## src/rtl/input_port_ctrl.sv

```systemverilog
// rtl/input_port_ctrl.sv - wormhole input port controller with XY route and switch request
// Purpose : sits after the input flit buffer. Routes the head flit (XY), requests the switch
//           allocator, then streams the packet through to the crossbar until its tail.
// Ports   : clk, rst (sync, active-high)
//           flit_i/empty_i/pop_o   buffer read side (pop_o combinational)
//           req_o/grant_i          one-hot allocator request/grant [0]L [1]N [2]E [3]S [4]W
//           out_on_i               downstream on/off flow control
//           flit_o/flit_valid_o    registered crossbar output
//           drop_o                 1-cycle pulse when a stray non-head flit is discarded
// Option  : IPC_STATS_EN adds pkt_cnt_o / flit_cnt_o packet and flit counters.
module input_port_ctrl #(
  parameter int COORD_W = 4,
  parameter int LOCAL_X = 0,
  parameter int LOCAL_Y = 0
) (
  input  logic        clk,
  input  logic        rst,
  input  logic [63:0] flit_i,
  input  logic        empty_i,
  output logic        pop_o,
  output logic [4:0]  req_o,
  input  logic [4:0]  grant_i,
  input  logic        out_on_i,
  output logic [63:0] flit_o,
  output logic        flit_valid_o,
`ifdef IPC_STATS_EN
  output logic        drop_o,
  output logic [15:0] pkt_cnt_o,
  output logic [15:0] flit_cnt_o
`else
  output logic        drop_o
`endif
);

  localparam logic [COORD_W-1:0] LX = COORD_W'(LOCAL_X);
  localparam logic [COORD_W-1:0] LY = COORD_W'(LOCAL_Y);

  localparam logic [4:0] PORT_L = 5'b00001;
  localparam logic [4:0] PORT_N = 5'b00010;
  localparam logic [4:0] PORT_E = 5'b00100;
  localparam logic [4:0] PORT_S = 5'b01000;
  localparam logic [4:0] PORT_W = 5'b10000;

  typedef enum logic [1:0] {
    S_IDLE   = 2'd0,
    S_REQ    = 2'd1,
    S_ACTIVE = 2'd2
  } state_t;

  state_t      state_q, state_d;
  logic [4:0]  route_q, route_d;
  logic [63:0] flit_q, flit_d;
  logic        flit_valid_q, flit_valid_d;
  logic        drop_q, drop_d;
  logic        pop;
  logic        granted;
  logic        pop_active;

  // Type field [63:62]: bit 62 marks a head (HEAD/HEAD_TAIL), bit 63 marks a tail (TAIL/HEAD_TAIL).
  function automatic logic [4:0] xy_route(input logic [COORD_W-1:0] dx,
                                          input logic [COORD_W-1:0] dy);
    logic [4:0] r;
    if (dx > LX)      r = PORT_E;
    else if (dx < LX) r = PORT_W;
    else if (dy > LY) r = PORT_N;
    else if (dy < LY) r = PORT_S;
    else              r = PORT_L;
    return r;
  endfunction

  assign granted = |(grant_i & route_q);

  always_comb begin
    state_d      = state_q;
    route_d      = route_q;
    flit_d       = flit_q;
    flit_valid_d = 1'b0;
    drop_d       = 1'b0;
    pop          = 1'b0;
    case (state_q)
      S_IDLE: begin
        if (!empty_i) begin
          if (flit_i[62]) begin
            // Head stays in the buffer; it is popped once the grant arrives.
            route_d = xy_route(flit_i[2*COORD_W-1:COORD_W], flit_i[COORD_W-1:0]);
            state_d = S_REQ;
          end else begin
            pop    = 1'b1;
            drop_d = 1'b1;
          end
        end
      end
      S_REQ: begin
        if (granted) state_d = S_ACTIVE;
      end
      S_ACTIVE: begin
        pop = ~empty_i & out_on_i & granted;
        if (pop) begin
          flit_d       = flit_i;
          flit_valid_d = 1'b1;
          // Any tail-marked flit ends the packet, including a HEAD_TAIL seen mid-packet.
          if (flit_i[63]) state_d = S_IDLE;
        end
      end
      default: state_d = S_IDLE;
    endcase
  end

  always_ff @(posedge clk) begin
    if (rst) begin
      state_q      <= S_IDLE;
      route_q      <= '0;
      flit_q       <= '0;
      flit_valid_q <= 1'b0;
      drop_q       <= 1'b0;
    end else begin
      state_q      <= state_d;
      route_q      <= route_d;
      flit_q       <= flit_d;
      flit_valid_q <= flit_valid_d;
      drop_q       <= drop_d;
    end
  end

  assign pop_active   = pop & (state_q == S_ACTIVE);
  assign pop_o        = pop & ~rst;
  assign req_o        = (state_q == S_IDLE) ? 5'b00000 : route_q;
  assign flit_o       = flit_q;
  assign flit_valid_o = flit_valid_q;
  assign drop_o       = drop_q;

`ifdef IPC_STATS_EN
  logic [15:0] pkt_cnt_q, pkt_cnt_d;
  logic [15:0] flit_cnt_q, flit_cnt_d;

  always_comb begin
    pkt_cnt_d  = pkt_cnt_q;
    flit_cnt_d = flit_cnt_q;
    if (pop_active) begin
      flit_cnt_d = flit_cnt_q + 16'd1;
      if (flit_i[63]) pkt_cnt_d = pkt_cnt_q + 16'd1;
    end
  end

  always_ff @(posedge clk) begin
    if (rst) begin
      pkt_cnt_q  <= '0;
      flit_cnt_q <= '0;
    end else begin
      pkt_cnt_q  <= pkt_cnt_d;
      flit_cnt_q <= flit_cnt_d;
    end
  end

  assign pkt_cnt_o  = pkt_cnt_q;
  assign flit_cnt_o = flit_cnt_q;
`else
  logic unused_pop_active;
  assign unused_pop_active = pop_active;
`endif

endmodule
```

## config.mk

```make
export PLATFORM = ihp-sg13g2
export DESIGN_NAME = input_port_ctrl
export DESIGN_NICKNAME = d
export VERILOG_FILES = /design/src/rtl/input_port_ctrl.sv
export SDC_FILE = /design/constraint.sdc
export NUM_CORES = 1
export LEC_CHECK = 0
export BUFFER_PORTS_ARGS = -buffer_cell sg13g2_buf_2
export CAP_MARGIN = 20
export CORE_ASPECT_RATIO = 0.8
export CORE_MARGIN = 22
export CORE_UTILIZATION = 50
export CTS_CLUSTER_DIAMETER = 100
export DETAILED_ROUTE_END_ITERATION = 8
export PLACE_DENSITY = 0.81
export SLEW_MARGIN = 20
export SYNTH_ARGS = -nofsm -noshare
export SYNTH_HDL_FRONTEND = slang
export SYNTH_SLANG_ARGS = --single-unit
export TNS_END_PERCENT = 20
```

## constraint.sdc

```tcl
create_clock -name clk -period 1.8 [get_ports clk]
set_clock_uncertainty 0.15 [all_clocks]
set_input_delay 0.09 -clock clk [delete_from_list [all_inputs] [get_ports clk]]
set_output_delay 0.09 -clock clk [all_outputs]
set_load 0.01 [all_outputs]
```

Yosys cells after proc, flatten, opt, wreduce, memory -nomap -nowiden
Cells that the tools add are included.
{"block": "totals", "n_memories": 0, "inputBits": 73, "latch_bits": 0, "out_inout_bits": 72, "ff_bits": 73, "rom_bits": 0, "elab_cells": 42, "ram_bits": 0}
{"block": "classes", "n_mul": 0, "add_sub_neg": 0, "bitwise": 8, "n_div": 0, "shifts": 0, "n_mux": 13, "magnitude_cmp": 2, "reduce_logical": 7, "eq_ne": 7}
{"operator": "$mux W2", "count": 6}
{"operator": "$ne A2 B2 Y1 const B", "count": 5}
{"operator": "$gt A4 B1 Y1 const B", "count": 2}
{"operator": "$pmux W2 S3", "count": 1}
{"operator": "$and A5 B5 Y5", "count": 1}
{"operator": "$mux W5", "count": 1}
{"operator": "$reduce_and A5 Y1", "count": 1}
{"operator": "$reduce_or A5 Y1", "count": 1}
{"operator": "$not A1 Y1", "count": 4}
{"operator": "$reduce_or A2 Y1", "count": 2}
{"operator": "$and A1 B1 Y1", "count": 3}
{"operator": "$mux W1", "count": 3}
{"operator": "$mux W3", "count": 1}
{"operator": "$reduce_and A3 Y1", "count": 1}
{"operator": "$eq A2 B1 Y1 const B", "count": 1}
{"operator": "$eq A2 B2 Y1 const B", "count": 1}
{"operator": "$logic_not A2 Y1", "count": 1}
{"operator": "$pmux W1 S2", "count": 1}
{"operator": "$reduce_and A2 Y1", "count": 1}

Longest topological paths before layout
Gate-level depths: netlist of the first run.
{"block": "depth", "ltp_word": 5, "depth_mapped": 6, "ltp_nobuf": 4}

Least setup slack after synthesis of the first run
Ideal clock, no wire load.
{"block": "synth_path", "path_kind": "register to register", "from": "reg route_q[2]", "to": "reg flit_q[23] (netlist: flit_o[23])", "path_buffers": 2, "path_slack_ps": 671, "path_stages_with_launch": 6, "t_arrival_ps": 856, "required_ps": 1527, "setup_ps": 123, "path_cell_list": "dfrbpq_1 > a221oi_1 > nor2_1 > buf_8 > buf_8 > mux2_2"}
{"block": "synth_between", "elab_chain_len": 4}
{"element": "from (decl)", "line": "51", "rtl": "logic [4:0] route_q, route_d;"}
{"element": "from (signal assigned)", "line": "118", "rtl": "route_q <= route_d;"}
{"element": "$and A5 B5 Y5", "line": "71", "rtl": "assign granted = |(grant_i & route_q);"}
{"element": "$reduce_or A5 Y1", "line": "71"}
{"element": "$and A1 B1 Y1", "line": "97", "rtl": "pop = ~empty_i & out_on_i & granted;"}
{"element": "$reduce_and A2 Y1 (no source line)"}
{"element": "to (signal assigned)", "line": "119", "rtl": "flit_q <= flit_d;"}
{"element": "to (decl)", "line": "52", "rtl": "logic [63:0] flit_q, flit_d;"}
No other way between the ends.
A chain may end at the register's enable or synchronous reset.

Final worst setup path of the first run
{"block": "layout_path", "from": "reg state_q[1]", "to": "out pop_o"}
{"block": "layout_between", "elab_chain_len": 3, "word_cells_on_any_way": 4, "classes_between": "eq/ne: 1; mux: 1; bitwise: 1; reduce/logical: 1"}
{"element": "from (decl)", "line": "50", "rtl": "state_t state_q, state_d;"}
{"element": "from (signal assigned)", "line": "117", "rtl": "state_q <= state_d;"}
{"element": "$eq A2 B2 Y1 / $logic_not A2 Y1 (equally long branches)", "line": "80", "rtl": "case (state_q)"}
{"element": "$pmux W1 S2 (*)", "line": "80"}
{"element": "$and A1 B1 Y1 (*)", "line": "126", "rtl": "assign pop_o = pop & ~rst;"}
{"element": "to (decl)", "line": "20", "rtl": "output logic pop_o,"}
Mark *: on every way between the ends. The rest lies on a longest branch, timed or not.

==> summary.txt, run 1 <==
Power
  • Power per cell area: around 350 mW/mm²
  • Maximum VDD drop: ~6400 µV
  • Leakage: 255 nW
  • Final Power: between 3 and 4 mW

Critical path
  • WP data required: about 1.6 ns
  • Crit path kind: flop to output pin
  • Critical path launch point type: flop
  • Worst Reg2Reg Path Length in Cells: 6
  • Crit end category: output pin
  • Worst-path fanout max: 4
  • Crit path DAT: 1.46 ns

Synth
  • Yosys top cell by area: dfrbpq_1
  • Yosys top cell area share: ~53%
  • Top cells by area, synth: dfrbpq_1 53%, nor2b_1 18%, mux2_2 16%
  • Seq/Total Area, Yosys: between 50% and 60%
  • Synthesized flop and latch total: between 70 and 80
  • Gate Count Post-Synth: approximately 320
  • Synth Cell Area: about 0.0065 mm²
  • Mean Syn Cell Area: 20.2 µm²
  • Post-synth cell types: 21
  • Synth warn: 1

Placed design
  • Port buffer count: 140
  • GP Congestion: 0.568
  • Detail Placement HPWL: around 11 mm
  • DP Area: a little over 0.008 mm²

Floorplanning
  • Initial core utilization: between 50% and 60%
  • Tapcells: 0
  • Std-Cell Rows: 26
  • Die X: between 150 and 200 µm
  • Die footprint: approximately 0.025 mm²
  • # IOs: ~150
  • Die height: 146 µm
  • Core ar.: 0.0125 mm²

Drt
  • Initial DRC Count: about 160
  • Final ANT Viol Nets: 0
  • Pre-antenna DRT Iters: 4
  • WL/cell: 24.3 µm
  • Total number of vias: roughly 3100
  • DR DRC count: 0
  • Via density: ~4.8
  • Total detailed-routing wirelength: 15.6 mm

Timing
  • Slew @ Worst Pin: roughly 0.31 ns
  • Final worst path period share: 94.4%
  • Tmin final: between 1.5 and 2 ns
  • Fin. Hold Viols: 0
  • RSZ-0062 raised after global routing: false
  • Max Fclk: 588 MHz
  • Max transition margin: 87.5%
  • Sum Neg Setup Slack: 0 ns
  • Max-slew violations: 0
  • Final setup fails: 0
  • Max-fanout violation count: 1

Clock network
  • H-tree levels: 4
  • Clock buffer depth: 2
  • Clock buffer count from CTS: 17
  • Clock transition at the registers of the reported paths: ~0.03 ns
  • Clk sink count: a little over 70
  • CTS tree: built
  • Post-CTS sizing: 0
  • Worst-Skew Late Latency: around 0.33 ns
  • Clock root buffer: buf_4

Layout
  • Area of the multi-input gates: ~0.0027 mm²
  • Post-route cell area: approximately 0.0099 mm²
  • Layout Utilization: between 70% and 80%
  • Nets: around 710
  • Register area: about 0.0035 mm²
  • Share of cells above drive strength 1: 33.6%
  • Area grow syn2layout: 52.3%
  • Filler Cell Count: 468
  • # diodes: 0

GRT
  • Pin count of the biggest net entering global routing: 17
  • Vias in the first global route: about 3400
  • Initial antenna violation count: 0
  • First-pass GRT wire length: about 23 mm
  • Global Route Usage Sum: around 8.5%
  • Total grt overflow: 0

Status
  • Status: finished with violations
  • Violated checks: max-fanout violations

Hold path
  • Hold crit path type: input port to flop
  • Hold Path Cell Cnt: 4

Job
  • Max Cap Viol: 0
==> synthesized netlist by cell type (all sizes together) <==
cell / n
or4: 1
nor2b: 131
tiehi: 1
and2: 4
a221oi: 1
mux2: 64
or2: 2
nand2: 7
tielo: 1
dfrbpq: 71
o21ai: 1
nand2b: 2
or3: 1
nor2: 1
buf: 24
a21oi: 5
nor4: 3
nor3: 2
nand3b: 1
==> layer usage <==
metal   vias to the layer above  wire (µm)  track usage, %
Metal5                        -          0               0
Metal4                        0        257           0.181
Metal3                       46       6270            12.1
Metal2                     1364       9050            23.1
Metal1                     1670          -               -
==> registers in the layout, summed over array words and instances (netlist names) <==
| register | count |
|---|---|
| drop_o | 1 |
| flit_o | 64 |
| flit_valid_o | 1 |
| route_q | 3 |
| state_q | 2 |
==> power breakdown <==
group	total [mW]	internal, mW	switching (mW)
Clock	1.12	0.684	0.432
Combinational	0.260	0.165	0.0950
Sequential	2.14	2.14	0.00252
Total	3.52	2.99	0.530
==> cells in the final DEF (no fill, tap or decap) <==
master	count
tielo	2
dfrbpq_1	71
inv_1	9
tiehi	71
a221oi_1	1
o21ai_1	1
and2_1	4
or2_1	2
or3_1	1
buf_8	16
mux2_1	13
nor4_1	3
dlygate4sd3_1	73
or4_1	1
buf_4	5
nand2_1	7
a21oi_1	5
nor2b_1	131
buf_1	25
nor2_1	1
buf_2	144
nand2b_1	2
mux2_2	51
nand3b_1	1
nor3_1	2
==> repair_timing <==
item                      CTS  global route
hold endpoints to repair   71             0
hold buffers               73             0
setup buffers               0             0
==> area by class of cell <==
cell class              count  area share, %
flip-flops and latches     71           35.1
repair buffers            246           27.6
multi-input cells         226           27.5
tie cells                  73           5.34
clock buffers              17           3.95
clock inverters             9          0.494
==> per-stage QoR <==
step	setup slack, ns	cells	hold WS (ns)
2_1_floorplan	0.671	394	0.00839
3_3_place_gp	0.293	543	0.0965
3_5_place_dp	0.239	543	0.0953
4_1_cts	0.116	642	0.000937
5_1_grt	0.0151	642	0.0377
6_report	0.100	642	0.0151
==> path summary, 6_finish.rpt <==
kind,endpoint,slack (ns),from
worst max register to register,flit_o[57],0.30,state_q[1]
worst max-delay path,pop_o,0.1,state_q[1]
worst min-delay path,state_q[1],0.02,grant_i[2]
worst min register to register,route_q[0],0.16,route_q[0]
==> worst max-delay path, stage by stage, from the launching register on <==
cell	delay, ns
dfrbpq_1	0.20
nor2b_1	0.13
nand2_1	0.08
dlygate4sd3_1	0.40
nor3_1	0.12
or2_1	0.11
buf_2	0.09
==> logic make-up (layout without fill, tap and decap cells) <==
logic type	Yosys count	count (layout)	share of synthesized area, %
compound gates	7	7	1.06
buf+inv	24	272	4.43
flops	71	71	53.4
mux	64	64	19.2
other cells	2	73	0.223
simple gates	155	155	21.6
Power figures use the tool's default switching activity.
==> run 2, diff against run 1 <==
ABC_AREA = 1   (was default)
PLACE_DENSITY = 0.8   (was 0.81)
==> run 2 against run 1 <==
The run still ends with max-fanout violations unresolved; critical endpoint is now flit_o[63]; critical path depth increased by 3; utilization decreased by 2.4 points; synthesized cell count increased by 44%.
==> summary.txt, run 2 <==
Floorplanning
  • Std-Cell Rows: 27 (+3.8%)
  • Initial core utilization: 50.8% (-1.4 points)
  • Die footprint: 0.0256 mm² (+1.9%)
  • # IOs: 145 (unchanged)
  • Core ar.: 0.0132 mm² (+5.4%)
  • Tapcells: 0 (unchanged)
  • Die height: 147 µm (+0.93%)
  • Die X: 173 µm (+0.99%)

Synth
  • Mean Syn Cell Area: 14.4 µm² (-29%)
  • Seq/Total Area, Yosys: 52.0% (-1.4 points)
  • Yosys top cell area share: 52.0% (-1.4 points)
  • Synthesized flop and latch total: 71 (unchanged)
  • Count leader, synth: nand2_1
  • Post-synth cell types: 20 (-4.8%)
  • Synth cell count leaders: 72 x nand2_1, 71 x dfrbpq_1, 68 x nor2b_1
  • Gate Count Post-Synth: 464 (+44%)
  • Synth warn: 1 (unchanged)
  • Top cells by area, synth: dfrbpq_1 52%, nand4_1 11%, nor2b_1 9.2%
  • Yosys top cell by area: dfrbpq_1
  • Synth Cell Area: 0.00669 mm² (+2.7%)
  • Post-synth top flop: dfrbpq_1

Critical path
  • Worst-path fanout max: 8 (+4)
  • Max incr delay on CP: 0.39 ns (about the same)
  • Buffers & Inverters on Critical Path: 6 (+4)
  • WP data required: 1.86 ns (+0.30 ns)
  • Crit path DAT: 1.81 ns (+0.35 ns)
  • Crit path kind: input port to flop
  • Worst path slowest cell: dlygate4sd3_1
  • Worst path depth: 9 (+3)
  • Crit end category: flop
  • Critical path launch point type: input port
  • Worst Reg2Reg Path Length in Cells: 8 (+2)
  • Critical-path cell list: dlygate4sd3_1 -> buf_2 -> nor2b_1 -> buf_2 -> buf_1 -> buf_1 -> nand4_1 -> a21oi_1 -> dlygate4sd3_1
  • Delay-heaviest family, CP: buffers and inverters

Clock network
  • H-tree levels: 4 (unchanged)
  • Clock buffer count from CTS: 17 (unchanged)
  • Clock buffer depth: 2 (unchanged)
  • Clock root buffer: buf_4
  • Clock transition at the registers of the reported paths: 0.03 ns (about the same)
  • CTS tree: built
  • Clk sink count: 71 (unchanged)
  • Worst-Skew Late Latency: 0.33 ns (about the same)

Placed design
  • Placed Instances: 689 (+27%)
  • Detail Placement HPWL: 12.8 mm (+12%)
  • DP Area: 0.00851 mm² (+2.7%)
  • GP Congestion: 0.585 (+2.9%)
  • Port buffer count: 140 (unchanged)

Timing
  • Final worst path period share: 96.9% (+2.4 points)
  • Max transition margin: 91.3% (+3.8 points)
  • Max-slew violations: 0 (unchanged)
  • Tmin final: 1.74 ns (+0.0434 ns)
  • Final setup fails: 0 (unchanged)
  • Slew @ Worst Pin: 0.218 ns (-0.0948 ns)
  • Hold Slack: 0.0679 ns (+0.0528 ns)
  • Max-fanout violation count: 1 (unchanged)
  • Fin. Hold Viols: 0 (unchanged)
  • Max Fclk: 574 MHz (-2.5%)

Drt
  • DR DRC count: 0 (unchanged)
  • WL Metal4: 775 µm (+200%)
  • Total detailed-routing wirelength: 17.8 mm (+15%)
  • WL/cell: 22.6 µm (-7.1%)
  • Via density: 5.08 (+6.0%)
  • Max Used Layer: Metal5
  • Initial DRC Count: 306 (+87%)
  • Metal3 WL: 7.62 mm (+22%)
  • Wl on Metal2: 9.44 mm (+4.3%)
  • Final ANT Viol Nets: 0 (unchanged)
  • Pre-antenna DRT Iters: 5 (+1)
  • Total number of vias: 4021 (+31%)

GRT
  • Pin count of the biggest net entering global routing: 17 (unchanged)
  • Vias in the first global route: 3961 (+18%)
  • Initial antenna violation count: 0 (unchanged)
  • First-pass GRT wire length: 26.7 mm (+14%)
  • Global Route Usage Sum: 9.40% (+0.86 points)
  • Total grt overflow: 0 (unchanged)

Layout
  • Post-route cell area: 0.0101 mm² (+2.3%)
  • Commonest non-fill, non-tap cell in the layout: buf_2
  • Layout Utilization: 77.0% (-2.4 points)
  • Commonest cells after routing, fill and taps aside: 142 x buf_2, 73 x inv_1, 72 x nand2_1
  • # diodes: 0 (unchanged)
  • Filler Cell Count: 591 (+26%)
  • Area grow syn2layout: 51.7%
  • Share of cells above drive strength 1: 20.5% (-13 points)
  • Layout Cells excl Fill: 791 (+23%)
  • Max reg flops: 64 (unchanged)
  • Nets: 857 (+21%)

Job
  • Max Cap Viol: 0 (unchanged)

Power
  • Sw Pwr: 0.571 mW (+7.7%)
  • Power per cell area: 350 mW/mm² (-1.4%)
  • Final Power: 3.55 mW (+0.85%)
  • Clock share of power: 31.7% (about the same)
  • Share of total power in combinational logic: 7.9% (+0.5 points)
  • Maximum VDD drop: 8540 µV (+34%)
  • Switching power share of the total: 16.1% (+1.0 points)
  • Leakage: 265 nW (+3.8%)
  • Reg power frac: 60.4% (-0.5 points)
  • Internal power: 2.98 mW (-0.36%)

Hold path
  • Hold Path Cell Cnt: 5 (+1)
  • Hold crit path type: input port to flop

Status
  • Violated checks: max-fanout violations
  • Status: finished with violations
[run 2: cell types whose count changed after synthesis, sizes merged, moves of 2 or more]
cell   delta
buf      +14
nand4    +65
and2      -4
nor2b    -63
nor4      -2
nand2    +65
nand3     +4
mux2     -64
inv      +65
nor2     +66
[run 2: power groups by stage]
stage               Sequential, mW  Clock (mW)  Combinational [mW]
CTS                           2.14        1.15               0.267
detailed placement            2.16           0               0.177
global route                  2.14        1.21               0.304
finish                        2.14        1.12               0.281
floorplan                     2.16           0              0.0980
global placement              2.16           0               0.172
[run 2: path summary, 6_finish.rpt]
kind | start | to | slack (ns)
worst max-delay path | empty_i | flit_o[63] | 0.06
worst min-delay path | out_on_i | flit_valid_o | 0.07
worst max register to register | state_q[1] | flit_o[63] | 0.12
worst min register to register | flit_o[14] | flit_o[14] | 0.15
[run 2: final cells by class]
| cell class | count | area, µm² | share of cell area (%) |
|---|---|---|---|
| sequential | 71 | 3480 | 34.3 |
| timing repair buffer | 268 | 2850 | 28.1 |
| multi-input combinational | 288 | 2490 | 24.6 |
| tie | 73 | 530 | 5.22 |
| clock buffer | 17 | 392 | 3.86 |
| inverter | 65 | 356 | 3.51 |
| clock inverter | 9 | 49.0 | 0.483 |
[run 2: cell families after synthesis]
kind of cell	count (synthesis)	synth area share [%]
and+or+nand+nor	283	36.6
buffers and inverters	103	10.5
DFF	71	52.0
AOI/OAI and AO/OA	5	0.678
other	2	0.217
[run 2: timing repair]
item / in CTS / in global routing
hold buffers: 71 / 0
setup buffers: 1 / 4
resized for setup: 0 / 1
setup endpoints to repair: 1 / 1
pin swaps: 1 / 1
hold endpoints to repair: 71 / 0
[run 2: per-stage QoR]
| stage | setup WS (ns) | setup TNS [ns] |
|---|---|---|
| after detailed placement | 0.259 | 0 |
| after global routing | -0.00836 | -0.00836 |
| after global placement | 0.321 | 0 |
| after CTS | 0.0651 | 0 |
| after floorplan | 0.771 | 0 |
| final | 0.0565 | 0 |
[run 2: metal layers]
metal	up-vias	global-route usage, %
Metal3	144	14.3
Metal2	1786	24.4
Metal1	2089	-
Metal5	-	0
Metal4	2	0.253
[run 2: worst min-delay path, delay by kind of cell]
kind | cells | cell delay, ns
buf+inv | 2 | 0.21
simple gates | 3 | 0.20
